==> src/rtl/alu_issuer.sv <==
// Issues queued ALU commands one at a time: a small command FIFO feeds a
// four-state sequencer that drives the ALU, captures its result and holds it until consumed.
module alu_issuer #(
  parameter int DEPTH = 4
) (
  input  logic        clk,
  input  logic        reset,
  input  logic        cmd_valid,
  output logic        cmd_ready,
  input  logic [31:0] cmd_a,
  input  logic [31:0] cmd_b,
  input  logic [1:0]  cmd_op,
  output logic [31:0] alu_a,
  output logic [31:0] alu_b,
  output logic [1:0]  alu_op,
  output logic        alu_en,
  input  logic [31:0] alu_result,
  output logic        rsp_valid,
  input  logic        rsp_ready,
  output logic [31:0] rsp_data,
  output logic [7:0]  rsp_seq
);
  localparam int AW = $clog2(DEPTH);
  localparam int CW = AW + 1;
  localparam int EW = 66;
  localparam logic [CW-1:0] FULL_CNT = CW'(DEPTH);

  typedef enum logic [1:0] {
    IDLE  = 2'd0,
    ISSUE = 2'd1,
    WAIT  = 2'd2,
    RESP  = 2'd3
  } state_t;

  state_t        state_r;
  state_t        next_state_s;
  logic [EW-1:0] fifo_mem_r [DEPTH];
  logic [AW-1:0] wr_ptr_r;
  logic [AW-1:0] rd_ptr_r;
  logic [CW-1:0] count_r;
  logic [CW-1:0] count_next_s;
  logic [EW-1:0] head_s;
  logic          push_s;
  logic          pop_s;
  logic          cmd_ready_r;
  logic          alu_en_r;
  logic [31:0]   alu_a_r;
  logic [31:0]   alu_b_r;
  logic [1:0]    alu_op_r;
  logic          rsp_valid_r;
  logic [31:0]   rsp_data_r;
  logic [7:0]    rsp_seq_r;

  // cmd_ready_r already reflects count < DEPTH, so a full FIFO never accepts
  assign push_s = cmd_valid && cmd_ready_r;
  assign pop_s  = (state_r == ISSUE);
  assign head_s = fifo_mem_r[rd_ptr_r];

  assign cmd_ready = cmd_ready_r;
  assign alu_en    = alu_en_r;
  assign alu_a     = alu_a_r;
  assign alu_b     = alu_b_r;
  assign alu_op    = alu_op_r;
  assign rsp_valid = rsp_valid_r;
  assign rsp_data  = rsp_data_r;
  assign rsp_seq   = rsp_seq_r;

  // FIFO occupancy after this edge's push/pop
  always_comb begin
    count_next_s = count_r;
    if (push_s && !pop_s) begin
      count_next_s = count_r + CW'(1'b1);
    end else if (pop_s && !push_s) begin
      count_next_s = count_r - CW'(1'b1);
    end else begin
      count_next_s = count_r;
    end
  end

  // Sequencer next state; count is sampled before this edge's push
  always_comb begin
    next_state_s = state_r;
    case (state_r)
      IDLE: begin
        if (count_r != {CW{1'b0}}) next_state_s = ISSUE;
        else                       next_state_s = IDLE;
      end
      ISSUE: next_state_s = WAIT;
      WAIT:  next_state_s = RESP;
      RESP: begin
        if (rsp_ready) begin
          if (count_r != {CW{1'b0}}) next_state_s = ISSUE;
          else                       next_state_s = IDLE;
        end else begin
          next_state_s = RESP;
        end
      end
      default: next_state_s = IDLE;
    endcase
  end

  // Sequencer state register
  always_ff @(posedge clk) begin
    if (reset) state_r <= IDLE;
    else       state_r <= next_state_s;
  end

  // FIFO storage; contents need no reset because occupancy gates every read
  always_ff @(posedge clk) begin
    if (push_s && !reset) fifo_mem_r[wr_ptr_r] <= {cmd_a, cmd_b, cmd_op};
  end

  // Pointers, occupancy and all registered outputs
  always_ff @(posedge clk) begin
    if (reset) begin
      wr_ptr_r    <= {AW{1'b0}};
      rd_ptr_r    <= {AW{1'b0}};
      count_r     <= {CW{1'b0}};
      cmd_ready_r <= 1'b1;
      alu_en_r    <= 1'b0;
      alu_a_r     <= 32'd0;
      alu_b_r     <= 32'd0;
      alu_op_r    <= 2'd0;
      rsp_valid_r <= 1'b0;
      rsp_data_r  <= 32'd0;
      rsp_seq_r   <= 8'd0;
    end else begin
      if (push_s) wr_ptr_r <= wr_ptr_r + AW'(1'b1);
      if (pop_s)  rd_ptr_r <= rd_ptr_r + AW'(1'b1);
      count_r     <= count_next_s;
      cmd_ready_r <= (count_next_s < FULL_CNT);
      // ALU drive is loaded one edge early so it is registered during ISSUE;
      // the head cannot move before ISSUE because only ISSUE pops.
      if (next_state_s == ISSUE) begin
        alu_en_r <= 1'b1;
        alu_a_r  <= head_s[65:34];
        alu_b_r  <= head_s[33:2];
        alu_op_r <= head_s[1:0];
      end else begin
        alu_en_r <= 1'b0;
        alu_a_r  <= 32'd0;
        alu_b_r  <= 32'd0;
        alu_op_r <= 2'd0;
      end
      if (state_r == WAIT) begin
        rsp_data_r  <= alu_result;
        rsp_valid_r <= 1'b1;
      end else if (state_r == RESP && rsp_ready) begin
        rsp_valid_r <= 1'b0;
        rsp_seq_r   <= rsp_seq_r + 8'd1;
      end
    end
  end
endmodule

==> config.mk <==
export PLATFORM = asap7
export DESIGN_NAME = alu_issuer
export DESIGN_NICKNAME = d
export VERILOG_FILES = /design/src/rtl/alu_issuer.sv
export SDC_FILE = /design/constraint.sdc
export NUM_CORES = 1
export LEC_CHECK = 0
export BUFFER_PORTS_ARGS = -buffer_cell BUFx2_ASAP7_75t_R
export CORE_MARGIN = 0.5
export CORE_UTILIZATION = 35
export CORNER = WC
export DETAILED_ROUTE_END_ITERATION = 8
export HOLD_SLACK_MARGIN = 8.0
export PLACE_DENSITY = 0.53
export SYNTH_ARGS = -nofsm -noshare
export SYNTH_HDL_FRONTEND = slang
export SYNTH_SLANG_ARGS = --single-unit
==> constraint.sdc <==
# times in ps, capacitances in fF
create_clock -name clk -period 420 [get_ports clk]
set_input_delay 84 -clock clk [delete_from_list [all_inputs] [get_ports clk]]
set_output_delay 84 -clock clk [all_outputs]
set_load 0.5 [all_outputs]
# Yosys cells after proc, flatten, opt, wreduce, memory -nomap -nowiden
# Memories as Yosys holds them, arrays and structs flattened. A register that Yosys moved wholly into a read port is not among the register bits.
# Cells that the tools add are included.
dict set report totals {
  mem_count 1
  inputBits 102
  word_cells 45
  reg_bits 52
  mem_bits_rw 264
  out_inout_bits 109
}
dict set report classes {
  n_reduce_logical 13
  bitwise 2
  mux 10
  eq_ne 4
  n_addsub 5
  order_cmp 1
}
# memory depth word_bits read_ports rd_clocked_by_memory_dff wr line_no
set memory_table {}
lappend memory_table {fifo_mem_r 4 66 1 1 1 37} ;# logic [EW-1:0] fifo_mem_r [DEPTH];
# cell count
set ops {}
lappend ops {{$add A8 B1 Y8 const B} 1}
lappend ops {{$pmux W2 S4} 1}
lappend ops {{$mux W1} 6}
lappend ops {{$mux W3} 2}
lappend ops {{$logic_and A1 B1 Y1} 5}
lappend ops {{$add A2 B1 Y2 const B} 2}
lappend ops {{$eq A2 B1 Y1 const B} 2}
lappend ops {{$eq A2 B2 Y1 const B} 2}
lappend ops {{$add A3 B1 Y3 const B} 1}
lappend ops {{$logic_not A1 Y1} 3}
lappend ops {{$lt A3 B3 Y1 const B} 1}
lappend ops {{$reduce_bool A3 Y1} 1}
lappend ops {{$sub A3 B1 Y3 const B} 1}
lappend ops {{$logic_not A2 Y1} 1}
lappend ops {{$mux W2} 1}
lappend ops {{$not A1 Y1} 2}
lappend ops {{$reduce_and A2 Y1} 1}
lappend ops {{$reduce_bool A2 Y1} 1}
lappend ops {{$reduce_or A2 Y1} 1}

# Depth between registers and ports, before layout
# Gate-level depths: netlist (run 1).
dict set report logic_depth {
  ltp_word 7
  mapped_depth 8
  mapped_depth_nobuf 4
}

# Least setup slack after synthesis (run 1)
# Ideal clock, no wire load.
dict set report synth_path {
  path_type {reg2reg}
  startpoint {register state_r[0]}
  endpoint {register alu_a_r[0] (netlist: alu_a[0])}
  required_time_ps 391.8
  setup_ps 28.2
  arrival_time_ps 328.6
  path_slack_ps 63.2
  period_less_slack_ps 356.8
  n_path_buf 2
  path_stages_with_launch 7
  path_cell_list {DFFHQNx1 INVx1 AO21x1 AND4x2 BUFx6f BUFx4f OA21x2}
}
dict set report synth_between {
  elab_chain_cells 5
  word_cells_on_any_way 8
  cone_classes {4 x eq/ne; 1 x mux; 1 x bitwise; 2 x reduce/logical}
}
# item line_no
set synth_rtl {}
lappend synth_rtl {{from (decl)} 35} ;# state_t state_r;
lappend synth_rtl {{from (signal assigned)} 105} ;# else state_r <= next_state_s;
lappend synth_rtl {{$eq A2 B2 Y1 (tied with other cells)} 83} ;# case (state_r)
lappend synth_rtl {{$pmux W2 S4 *} 83}
lappend synth_rtl {{$eq A2 B1 Y1 *} 134} ;# if (next_state_s == ISSUE) begin
lappend synth_rtl {{$not A1 Y1 (no source line) *} -}
lappend synth_rtl {{$reduce_or A2 Y1 (no source line) *} -}
lappend synth_rtl {{to (signal assigned)} 136} ;# alu_a_r <= head_s[65:34];
lappend synth_rtl {{to (decl)} 47} ;# logic [31:0] alu_a_r;
# Mark *: on every way between the ends. The rest lies on a longest branch, timed or not.
# A chain may end at the register's enable or synchronous reset.

# Worst setup path in the final report (run 1)
dict set report layout_path {
  startpoint {register state_r[1]}
  endpoint {register alu_b_r[21] (netlist: alu_b[21])}
}
dict set report layout_between {
  elab_chain_cells 5
  word_cells_on_any_way 8
  cone_classes {4 x eq/ne; 1 x mux; 1 x bitwise; 2 x reduce/logical}
}
# item line_no
set layout_rtl {}
lappend layout_rtl {{$eq A2 B2 Y1 (tied with other cells)} 83}
lappend layout_rtl {{$pmux W2 S4 *} 83}
lappend layout_rtl {{$eq A2 B1 Y1 *} 134}
lappend layout_rtl {{$not A1 Y1 (no source line) *} -}
lappend layout_rtl {{$reduce_or A2 Y1 (no source line) *} -}
lappend layout_rtl {{to (signal assigned)} 137} ;# alu_b_r <= head_s[33:2];
lappend layout_rtl {{to (decl)} 48} ;# logic [31:0] alu_b_r;
# Marked as above.

==> results.py, run 1 <==
metrics = {
    "place": {
        "place_area_um2": 247,
        "dpl.hpwl_mm": 2.98,
        "routabilityCongestion": 0.548,
        "io_buffers": 210,
        "dpl.cell_count": 2154,
    },
    "grt": {
        "grt_util_all_layers": 0.0737,
        "grt_max_degree": 41,
        "grt_pass1_vias": 13800,
        "gr-total-overflow": 0,
        "grt_pass1_wl_mm": 6.91,
    },
    "synthesis": {
        "synth.cell_area_um2": 231,
        "ys_ff_latch": 382,
        "postSynthCellCount": 1788,
        "syn-num-nets": 1890,
        "yosysSeqAreaShare": 0.481,
        "ys_warn_count": 1,
        "postSynthAreaPerCell_um2": 0.129,
        "synth_cell_types": 32,
    },
    "pwr": {
        "p_leak_nw": 3270,
        "power_density_nw_per_um2": 13600,
        "peakVddDrop_uv": 4460,
        "finalPower_mw": 3.59,
    },
    "timing": {
        "max_slew_margin": 0.381,
        "final_max_slew_viol_count": 0,
        "rsz0062_at_grt": "false",
        "hold_viol_final": 0,
        "worst_clock_skew_ps": 15.1,
        "worst_pin_slew_ps": 198,
        "max_freq_mhz": 2480,
        "tns_ps": 0,
        "setup_viol": 0,
        "period_needed_ps": 403,
        "finalCritPeriodShare": 0.959,
    },
    "route": {
        "via_per_inst": 6.48,
        "ant_nets": 0,
        "wl_m2_mm": 1.98,
        "drc": 0,
        "dr_wl_m3_mm": 2.01,
        "vias": 14900,
        "wl_mm": 4.41,
        "wl_per_cell_um": 1.92,
        "wl_m4_um": 315,
        "drt-initial-drc-count": 366,
        "drt-pass1-iter-count": 4,
    },
    "die": {
        "fp.dieH_um": 26.7,
        "fp.dieW_um": 26.7,
        "core_area_um2": 658,
        "rows": 95,
        "dieArea_um2": 713,
        "ioPinCount": 211,
        "start_util": 0.352,
    },
    "min_path": {
        "hold_depth": 3,
        "hold_path_startpoint": "cmd_valid",
        "hold_path_class": "in -> reg",
        "min_to": "wr_ptr_r[0]$_SDFFE_PP0P_",
    },
    "setup_path": {
        "cp.arrival_ps": 506,
        "r2r_start": "state_r[1]$_SDFF_PP0_",
        "rrSetupSlack_ps": 17,
        "critPathMaxFanout": 34,
        "critPathKind": "reg -> reg",
        "rr_endpoint": "alu_b[21]$_SDFF_PP0_",
        "cp.required_ps": 523,
        "endpoint_kind": "register",
        "r2r_cells": 4,
        "cp-start-kind": "register",
    },
    "cts": {
        "post_cts_resized": 0,
        "cts.clk_slew.worst_paths_ps": 25,
        "htreeDepth": 1,
        "cts_tree": "built",
        "clock_path_buffers": 3,
        "cts-root-buf": "BUFx8",
        "cts.sinks": 382,
        "cts_buffers": 23,
        "clk_latency_ps": 134,
    },
    "final_layout": {
        "instances_no_fill": 2300,
        "fin_nets": 2148,
        "drive_gt1_frac": 0.335,
        "n_antenna_cell": 0,
        "area_growth_pct": 14.4,
        "design_area_um2": 265,
    },
    "status": {
        "status": "finished, final reports clean",
    },
    "flow_run": {
        "cap_viol_max_count": 0,
    },
}
-- cell usage in the layout (no fill, tap or decap), drive strengths merged, types with 2 or more instances in the layout --
cell	instances
NOR2	269
OA21	71
AO21	304
AOI21	4
OR3	5
AND5	4
AND4	4
NAND2	139
BUF	433
INV	250
DFFHQN	382
AND2	6
OAI21	4
OR2	2
AND3	8
OR4	3
XNOR2	2
OA211	166
-- synthesized netlist by cell type (all sizes together) --
library cell,count,share of area
AND3,8,0.0030
AO21,304,0.11
OR4,3,0.0013
AND5,4,0.0035
AND2,6,0.0023
INV,250,0.048
AO32,1,0.00050
AOI21,4,0.0020
NOR3,1,0.00069
AOI211,1,0.00076
OR3,5,0.0019
AO221,1,0.00063
AND4,4,0.0018
XOR2,1,0.00069
DFFHQN,382,0.48
AOI22,1,0.00063
OA211,166,0.084
NOR2,269,0.10
OAI21,4,0.0020
BUF,159,0.063
XNOR2,2,0.0014
NAND2,139,0.053
OA21,71,0.031
OR2,2,0.00076
-- how the worst max path moves through the flow --
stage / endpoint / slack [ps] / from / depth (start not counted)
floorplan: alu_a[0]$_SDFF_PP0_ / 63 / state_r[0]$_SDFF_PP0_ / 6
global placement: rsp_seq[7]$_SDFFE_PP0P_ / 26 / reset / 6
detailed placement: rsp_seq[7]$_SDFFE_PP0P_ / 30 / reset / 6
CTS: cmd_ready / 9 / cmd_ready$_SDFF_PP1_ / 2
global route: alu_b[21]$_SDFF_PP0_ / 3 / state_r[0]$_SDFF_PP0_ / 5
finish: alu_b[21]$_SDFF_PP0_ / 17 / state_r[1]$_SDFF_PP0_ / 4
-- metal layers --
| metal | vias to the layer above | GRT usage | part of all wire |
|---|---|---|---|
| M7 | - | 0 | 0 |
| M6 | 0 | 0 | 0 |
| M5 | 0 | 0.0142 | 0.025 |
| M4 | 134 | 0.0193 | 0.071 |
| M3 | 537 | 0.146 | 0.46 |
| M2 | 7977 | 0.181 | 0.45 |
| M1 | 6250 | - | - |
-- sequential cells by signal, summed over array words and instances (netlist names) --
signal      flops
fifo_mem_r    264
alu_en          1
cmd_ready       1
alu_a          32
alu_b          32
count_r         3
rd_ptr_r        2
rsp_seq         8
wr_ptr_r        2
rsp_valid       1
alu_op          2
rsp_data       32
state_r         2
-- metrics by stage --
step	hold WS [ps]	utilization	setup WS (ps)
3_5_place_dp	99.6	0.376	30.2
5_1_grt	8.04	0.402	3.24
4_1_cts	8.90	0.402	9.42
3_3_place_gp	98.5	0.376	26.0
2_1_floorplan	94.0	-	63.2
6_report	14.7	0.402	17.1
-- power by group --
part	switching, mW	total (mW)	internal (mW)
logic	0.489	1.19	0.702
clock network	0.287	0.659	0.372
registers	0.235	1.74	1.51
-- final cells by class --
| class | instances | area [µm²] |
|---|---|---|
| Clock buffer | 41 | 9.71 |
| Inverter | 250 | 11.0 |
| Sequential cell | 382 | 111 |
| Tap cell | 238 | 6.94 |
| Timing Repair Buffer | 392 | 31.2 |
| Multi-Input combinational cell | 997 | 94.4 |
| Fill cell | 3230 | 393 |
-- kinds of logic (layout without fill, tap and decap cells) --
family          Yosys count  in the layout  share of synthesized area
compound gates          553            553                      0.236
simple gates            441            441                      0.170
buf+inv                 409            683                      0.110
flops                   382            382                      0.481
xor+xnor                  3              3                    0.00208
-- critical path, cell delays in order, from the launching register on --
cell and delay [ps]:
DFFHQNx1 119, AO21x1 55, AND4x2 68, BUFx6f 52
OA21x2 53
-- repair_timing --
item,CTS,global route
setup buffers,0,1
hold buffers,100,4
endpoints found under the setup margin,0,1
hold endpoints to repair,301,7
(Power assumes the default switching activity.)
==> run 2, diff against run 1 <==
- CORE_ASPECT_RATIO: default -> 1.4
==> results.py, run 2 (synthesized netlist as in run 1, its figures left out) <==
metrics = {
    "timing": {
        "finalCritPeriodShare": 0.958,
        "rsz0062_at_grt": "false",
        "max_freq_mhz": 2490,
        "hold_viol_final": 0,
        "worst_slack_ps": 17.6,
        "max_slew_margin": 0.562,
        "worst_pin_slew_ps": 140,
        "setup_viol": 0,
        "tns_ps": 0,
        "period_needed_ps": 402,
        "worst_clock_skew_ps": 13.8,
        "final_max_slew_viol_count": 0,
    },
    "die": {
        "rows": 112,
        "ioPinCount": 211,
        "fp.dieW_um": 22.7,
        "core_area_um2": 655,
        "start_util": 0.353,
        "fp.dieH_um": 31.4,
        "dieArea_um2": 714,
    },
    "final_layout": {
        "multi_input_area_um2": 94.4,
        "layout_common_cells": "DFFHQNx1 (379), BUFx2 (328), AO21x1 (304)",
        "largest_reg_flops": 264,
        "fin_nets": 2133,
        "regMostFlops": "fifo_mem_r",
        "nFillCells": 3146,
        "drive_gt1_frac": 0.329,
        "n_antenna_cell": 0,
        "area_growth_pct": 13.1,
        "final-seq-area_um2": 111,
        "final_common_cell": "DFFHQNx1",
    },
    "route": {
        "ant_nets": 0,
        "wl_mm": 4.42,
        "vias": 14700,
        "via_per_inst": 6.48,
        "wl_per_cell_um": 1.95,
        "drt-initial-drc-count": 307,
        "drt-pass1-iter-count": 4,
        "drc": 0,
    },
    "flow_run": {
        "cap_viol_max_count": 0,
    },
    "setup_path": {
        "worstSetupStartpoint": "state_r[0]$_SDFF_PP0_",
        "r2r_cells": 5,
        "endpoint": "rsp_seq[7]$_SDFFE_PP0P_",
        "rrSetupSlack_ps": 18,
        "critPathMaxFanout": 37,
        "endpoint_kind": "register",
        "r2r_start": "state_r[0]$_SDFF_PP0_",
        "cp.arrival_ps": 527,
        "cp-start-kind": "register",
        "rr_endpoint": "rsp_seq[7]$_SDFFE_PP0P_",
        "cp.required_ps": 544,
        "critPathKind": "reg -> reg",
    },
    "pwr": {
        "finalPower_mw": 3.54,
        "power_density_nw_per_um2": 13500,
        "p_leak_nw": 3200,
        "peakVddDrop_uv": 6310,
    },
    "cts": {
        "cts_buffers": 22,
        "cts.clk_slew.worst_paths_ps": 24,
        "postCtsSetupRepairBufs": 0,
        "clk_latency_ps": 133,
        "clock_path_buffers": 3,
        "cts_hold_buf": 100,
        "cts_tree": "built",
        "post_cts_resized": 0,
        "cts.sinks": 382,
        "cts-root-buf": "BUFx8",
        "htreeDepth": 1,
    },
    "min_path": {
        "hold_path_class": "in -> reg",
    },
    "grt": {
        "grt_pass1_wl_mm": 6.99,
        "grt_pass1_vias": 14100,
        "grt_max_degree": 46,
        "gr-total-overflow": 0,
        "grt_util_all_layers": 0.0737,
    },
    "place": {
        "dpl.hpwl_mm": 2.96,
        "io_buffers": 210,
        "routabilityCongestion": 0.534,
        "place_ws_ps": 14.4,
    },
    "status": {
        "status": "finished, final reports clean",
    },
}
-- run 2: changes by cell type in the layout (fill, tap and decap cells not counted) --
cell / previous run / this run
DFFHQNx3: 1 / 2
INVx5: 0 / 1
INVx3: 2 / 3
BUFx24: 1 / 0
BUFx3: 17 / 24
BUFx5: 9 / 8
BUFx2: 345 / 328
DFFHQNx2: 2 / 1
BUFx4f: 4 / 5
BUFx10: 7 / 5
BUFx6f: 27 / 18
-- run 2: critical path: stages, from the launching register on --
cell	delay [ps]
DFFHQNx2	93
BUFx5	63
OR2x2	54
OR4x1	74
OR4x1	62
AO21x1	34
-- run 2: through the flow --
| stage | cells | util | instance area [µm²] | hold slack [ps] |
|---|---|---|---|---|
| finish | 2266 | 0.400 | 262 | 16.0 |
| global route | 2266 | 0.400 | 262 | 8.49 |
| CTS | 2266 | 0.400 | 262 | 8.23 |
| detailed placement | 2131 | 0.375 | 246 | 98.8 |
| global placement | 2131 | 0.375 | 246 | 97.5 |
| floorplan | 1788 | - | 231 | 94.0 |
-- run 2: how the worst min path moves through the flow --
stage,startpoint,endpoint,slack (ps),depth (start not counted)
after floorplan,rsp_valid$_SDFFE_PP0P_,rsp_valid$_SDFFE_PP0P_,94,2
after global placement,rsp_valid$_SDFFE_PP0P_,rsp_valid$_SDFFE_PP0P_,98,2
after CTS,cmd_b[13],fifo_mem_r[2][15]$_DFFE_PP_,8,3
after detailed placement,rsp_valid$_SDFFE_PP0P_,rsp_valid$_SDFFE_PP0P_,99,2
after global routing,cmd_b[12],fifo_mem_r[0][14]$_DFFE_PP_,8,3
final,cmd_valid,wr_ptr_r[0]$_SDFFE_PP0P_,16,3
-- run 2: report_power, final --
part           switching, mW  internal, mW  leakage (nW)
sequential             0.234          1.51          1140
clock                  0.286         0.332           185
combinational          0.488         0.694          1880
total                   1.01          2.53          3200
-- run 2: metal layers --
metal	vias up	GRT usage	wire length (µm)
M4	112	0.0173	300
M6	0	0	0
M5	0	0.0138	103
M3	537	0.151	2130
M2	7810	0.177	1890
M7	-	0	0
M1	6215	-	-
-- run 2: layout make-up --
| type | instances | area share |
|---|---|---|
| tap | 224 | 0.0250 |
| timing repair buffer | 378 | 0.113 |
| sequential | 382 | 0.426 |
| clock buffer | 33 | 0.0326 |
| inverter | 250 | 0.0421 |
| clock inverter | 2 | 0.000668 |
| multi-input combinational | 997 | 0.361 |
==> run 3, diff against run 2 <==
- PLACE_DENSITY: 0.53 -> default
==> results.py, run 3 (synthesized netlist as in run 1, its figures left out) <==
metrics = {
    "setup_path": {
        "rr_endpoint": "fifo_mem_r[3][47]$_DFFE_PP_",
        "rrSetupSlack_ps": 26,
        "critPathMaxFanout": 6,
        "r2r_cells": 6,
        "path_cells": "INVx2, BUFx2",
        "crit_buf_inv": 2,
        "cp_top_family": "flip-flops",
        "cpPeakStageDelay_ps": 102,
        "cp.arrival_ps": 313,
        "critPathKind": "reg -> out",
        "cp.required_ps": 336,
        "endpoint_kind": "output port",
        "cp_slowest_cell": "DFFHQNx1",
        "cp-start-kind": "register",
        "r2r_start": "wr_ptr_r[0]$_SDFFE_PP0P_",
    },
    "grt": {
        "use_m2": 0.170,
        "top_usage_layer": "M2",
        "grt_pass1_wl_mm": 6.83,
        "grt_max_degree": 49,
        "gr-total-overflow": 0,
        "m3_usage": 0.150,
        "grt_util_all_layers": 0.0721,
        "grt_pass1_vias": 13900,
        "m4_usage": 0.0174,
    },
    "place": {
        "place_ws_ps": 30.7,
        "routabilityCongestion": 0.549,
        "io_buffers": 210,
        "dpl.cell_count": 2121,
        "dpl.hpwl_mm": 2.85,
    },
    "route": {
        "wl_per_cell_um": 1.92,
        "vias": 14800,
        "ant_nets": 0,
        "via_per_inst": 6.55,
        "dr_wl_m3_mm": 2.12,
        "wl_m4_um": 314,
        "drc": 0,
        "drt-pass1-iter-count": 4,
        "drt-initial-drc-count": 277,
        "wl_mm": 4.36,
        "wl_m2_mm": 1.83,
    },
    "cts": {
        "cts_buffers": 22,
        "clock_path_buffers": 3,
        "cts_tree": "built",
        "cts.sinks": 382,
        "clk_latency_ps": 132,
        "cts-root-buf": "BUFx8",
        "htreeDepth": 1,
        "cts.clk_slew.worst_paths_ps": 26,
    },
    "pwr": {
        "peakVddDrop_uv": 7960,
        "p_leak_nw": 3230,
        "finalPower_mw": 3.62,
        "power_density_nw_per_um2": 13700,
    },
    "final_layout": {
        "n_antenna_cell": 0,
        "largest_reg_flops": 264,
        "fin_nets": 2127,
        "drive_gt1_frac": 0.328,
        "layout_common_cells": "DFFHQNx1 (379), BUFx2 (329), AO21x1 (304)",
        "instances_no_fill": 2264,
        "regMostFlops": "fifo_mem_r",
        "area_growth_pct": 14.1,
        "final_common_cell": "DFFHQNx1",
        "nFillCells": 3037,
    },
    "min_path": {
        "min_to": "fifo_mem_r[0][17]$_DFFE_PP_",
        "hold_path_class": "in -> reg",
        "hold_depth": 3,
        "hold_path_startpoint": "cmd_b[15]",
    },
    "die": {
        "core_area_um2": 655,
        "rows": 112,
        "ioPinCount": 211,
        "fp.dieH_um": 31.4,
        "fp.dieW_um": 22.7,
        "dieArea_um2": 714,
        "start_util": 0.353,
    },
    "timing": {
        "final_max_slew_viol_count": 0,
        "period_needed_ps": 397,
        "rsz0062_at_grt": "false",
        "worst_slack_ps": 22.7,
        "finalCritPeriodShare": 0.946,
        "hold_viol_final": 0,
        "holdWs_ps": 15.4,
        "worst_pin_slew_ps": 174,
        "worst_clock_skew_ps": 13.0,
        "tns_ps": 0,
        "max_slew_margin": 0.457,
        "max_freq_mhz": 2520,
        "setup_viol": 0,
    },
    "status": {
        "status": "finished, final reports clean",
    },
    "flow_run": {
        "cap_viol_max_count": 0,
    },
}
## run 3: how the worst max path moves through the flow
stage / slack [ps] / to / depth (start not counted) / from
after floorplan: 63 / alu_a[0]$_SDFF_PP0_ / 6 / state_r[0]$_SDFF_PP0_
after global placement: 38 / fifo_mem_r[2][52]$_DFFE_PP_ / 6 / reset
after detailed placement: 31 / fifo_mem_r[2][52]$_DFFE_PP_ / 6 / reset
after CTS: 14 / cmd_ready / 2 / cmd_ready$_SDFF_PP1_
after global routing: 6 / cmd_ready / 2 / cmd_ready$_SDFF_PP1_
final: 23 / cmd_ready / 2 / cmd_ready$_SDFF_PP1_
## run 3: what timing repair did
action / CTS / global route
gates resized for setup: 0 / 0
setup buffers: 0 / 0
hold buffers: 100 / 4
hold endpoints to repair: 299 / 9
## run 3: worst register-to-register path, stage delays in order, from the launching register on
cell      delay, ps
DFFHQNx1        108
NOR2x1           41
AND4x1           68
BUFx6f           38
BUFx3            55
NOR2x1           37
AO21x1           36
## run 3: layout make-up
cell class | instances | area, µm² | share of cell area
flip-flops and latches | 382 | 111 | 0.422
clock inverters | 7 | 1.87 | 0.00707
clock buffers | 32 | 9.54 | 0.0361
multi-input cells | 997 | 94.4 | 0.358
well taps | 224 | 6.53 | 0.0247
repair buffers | 372 | 29.1 | 0.110
inverters | 250 | 11.0 | 0.0418
## run 3: metrics by stage
stage	util	instance area, µm²
final	0.403	264
after global routing	0.403	264
after CTS	0.403	264
after detailed placement	0.374	245
after global placement	0.374	245
after floorplan	-	231
## run 3: power breakdown
part           internal (mW)  switching, mW
Sequential              1.51          0.237
Clock                  0.391          0.307
Combinational          0.693          0.487
## run 3: routing by layer
layer	up-vias	part of all wire
M6	0	0
M3	581	0.49
M5	0	0.022
M4	107	0.072
M2	7937	0.42
M7	-	0
M1	6207	-
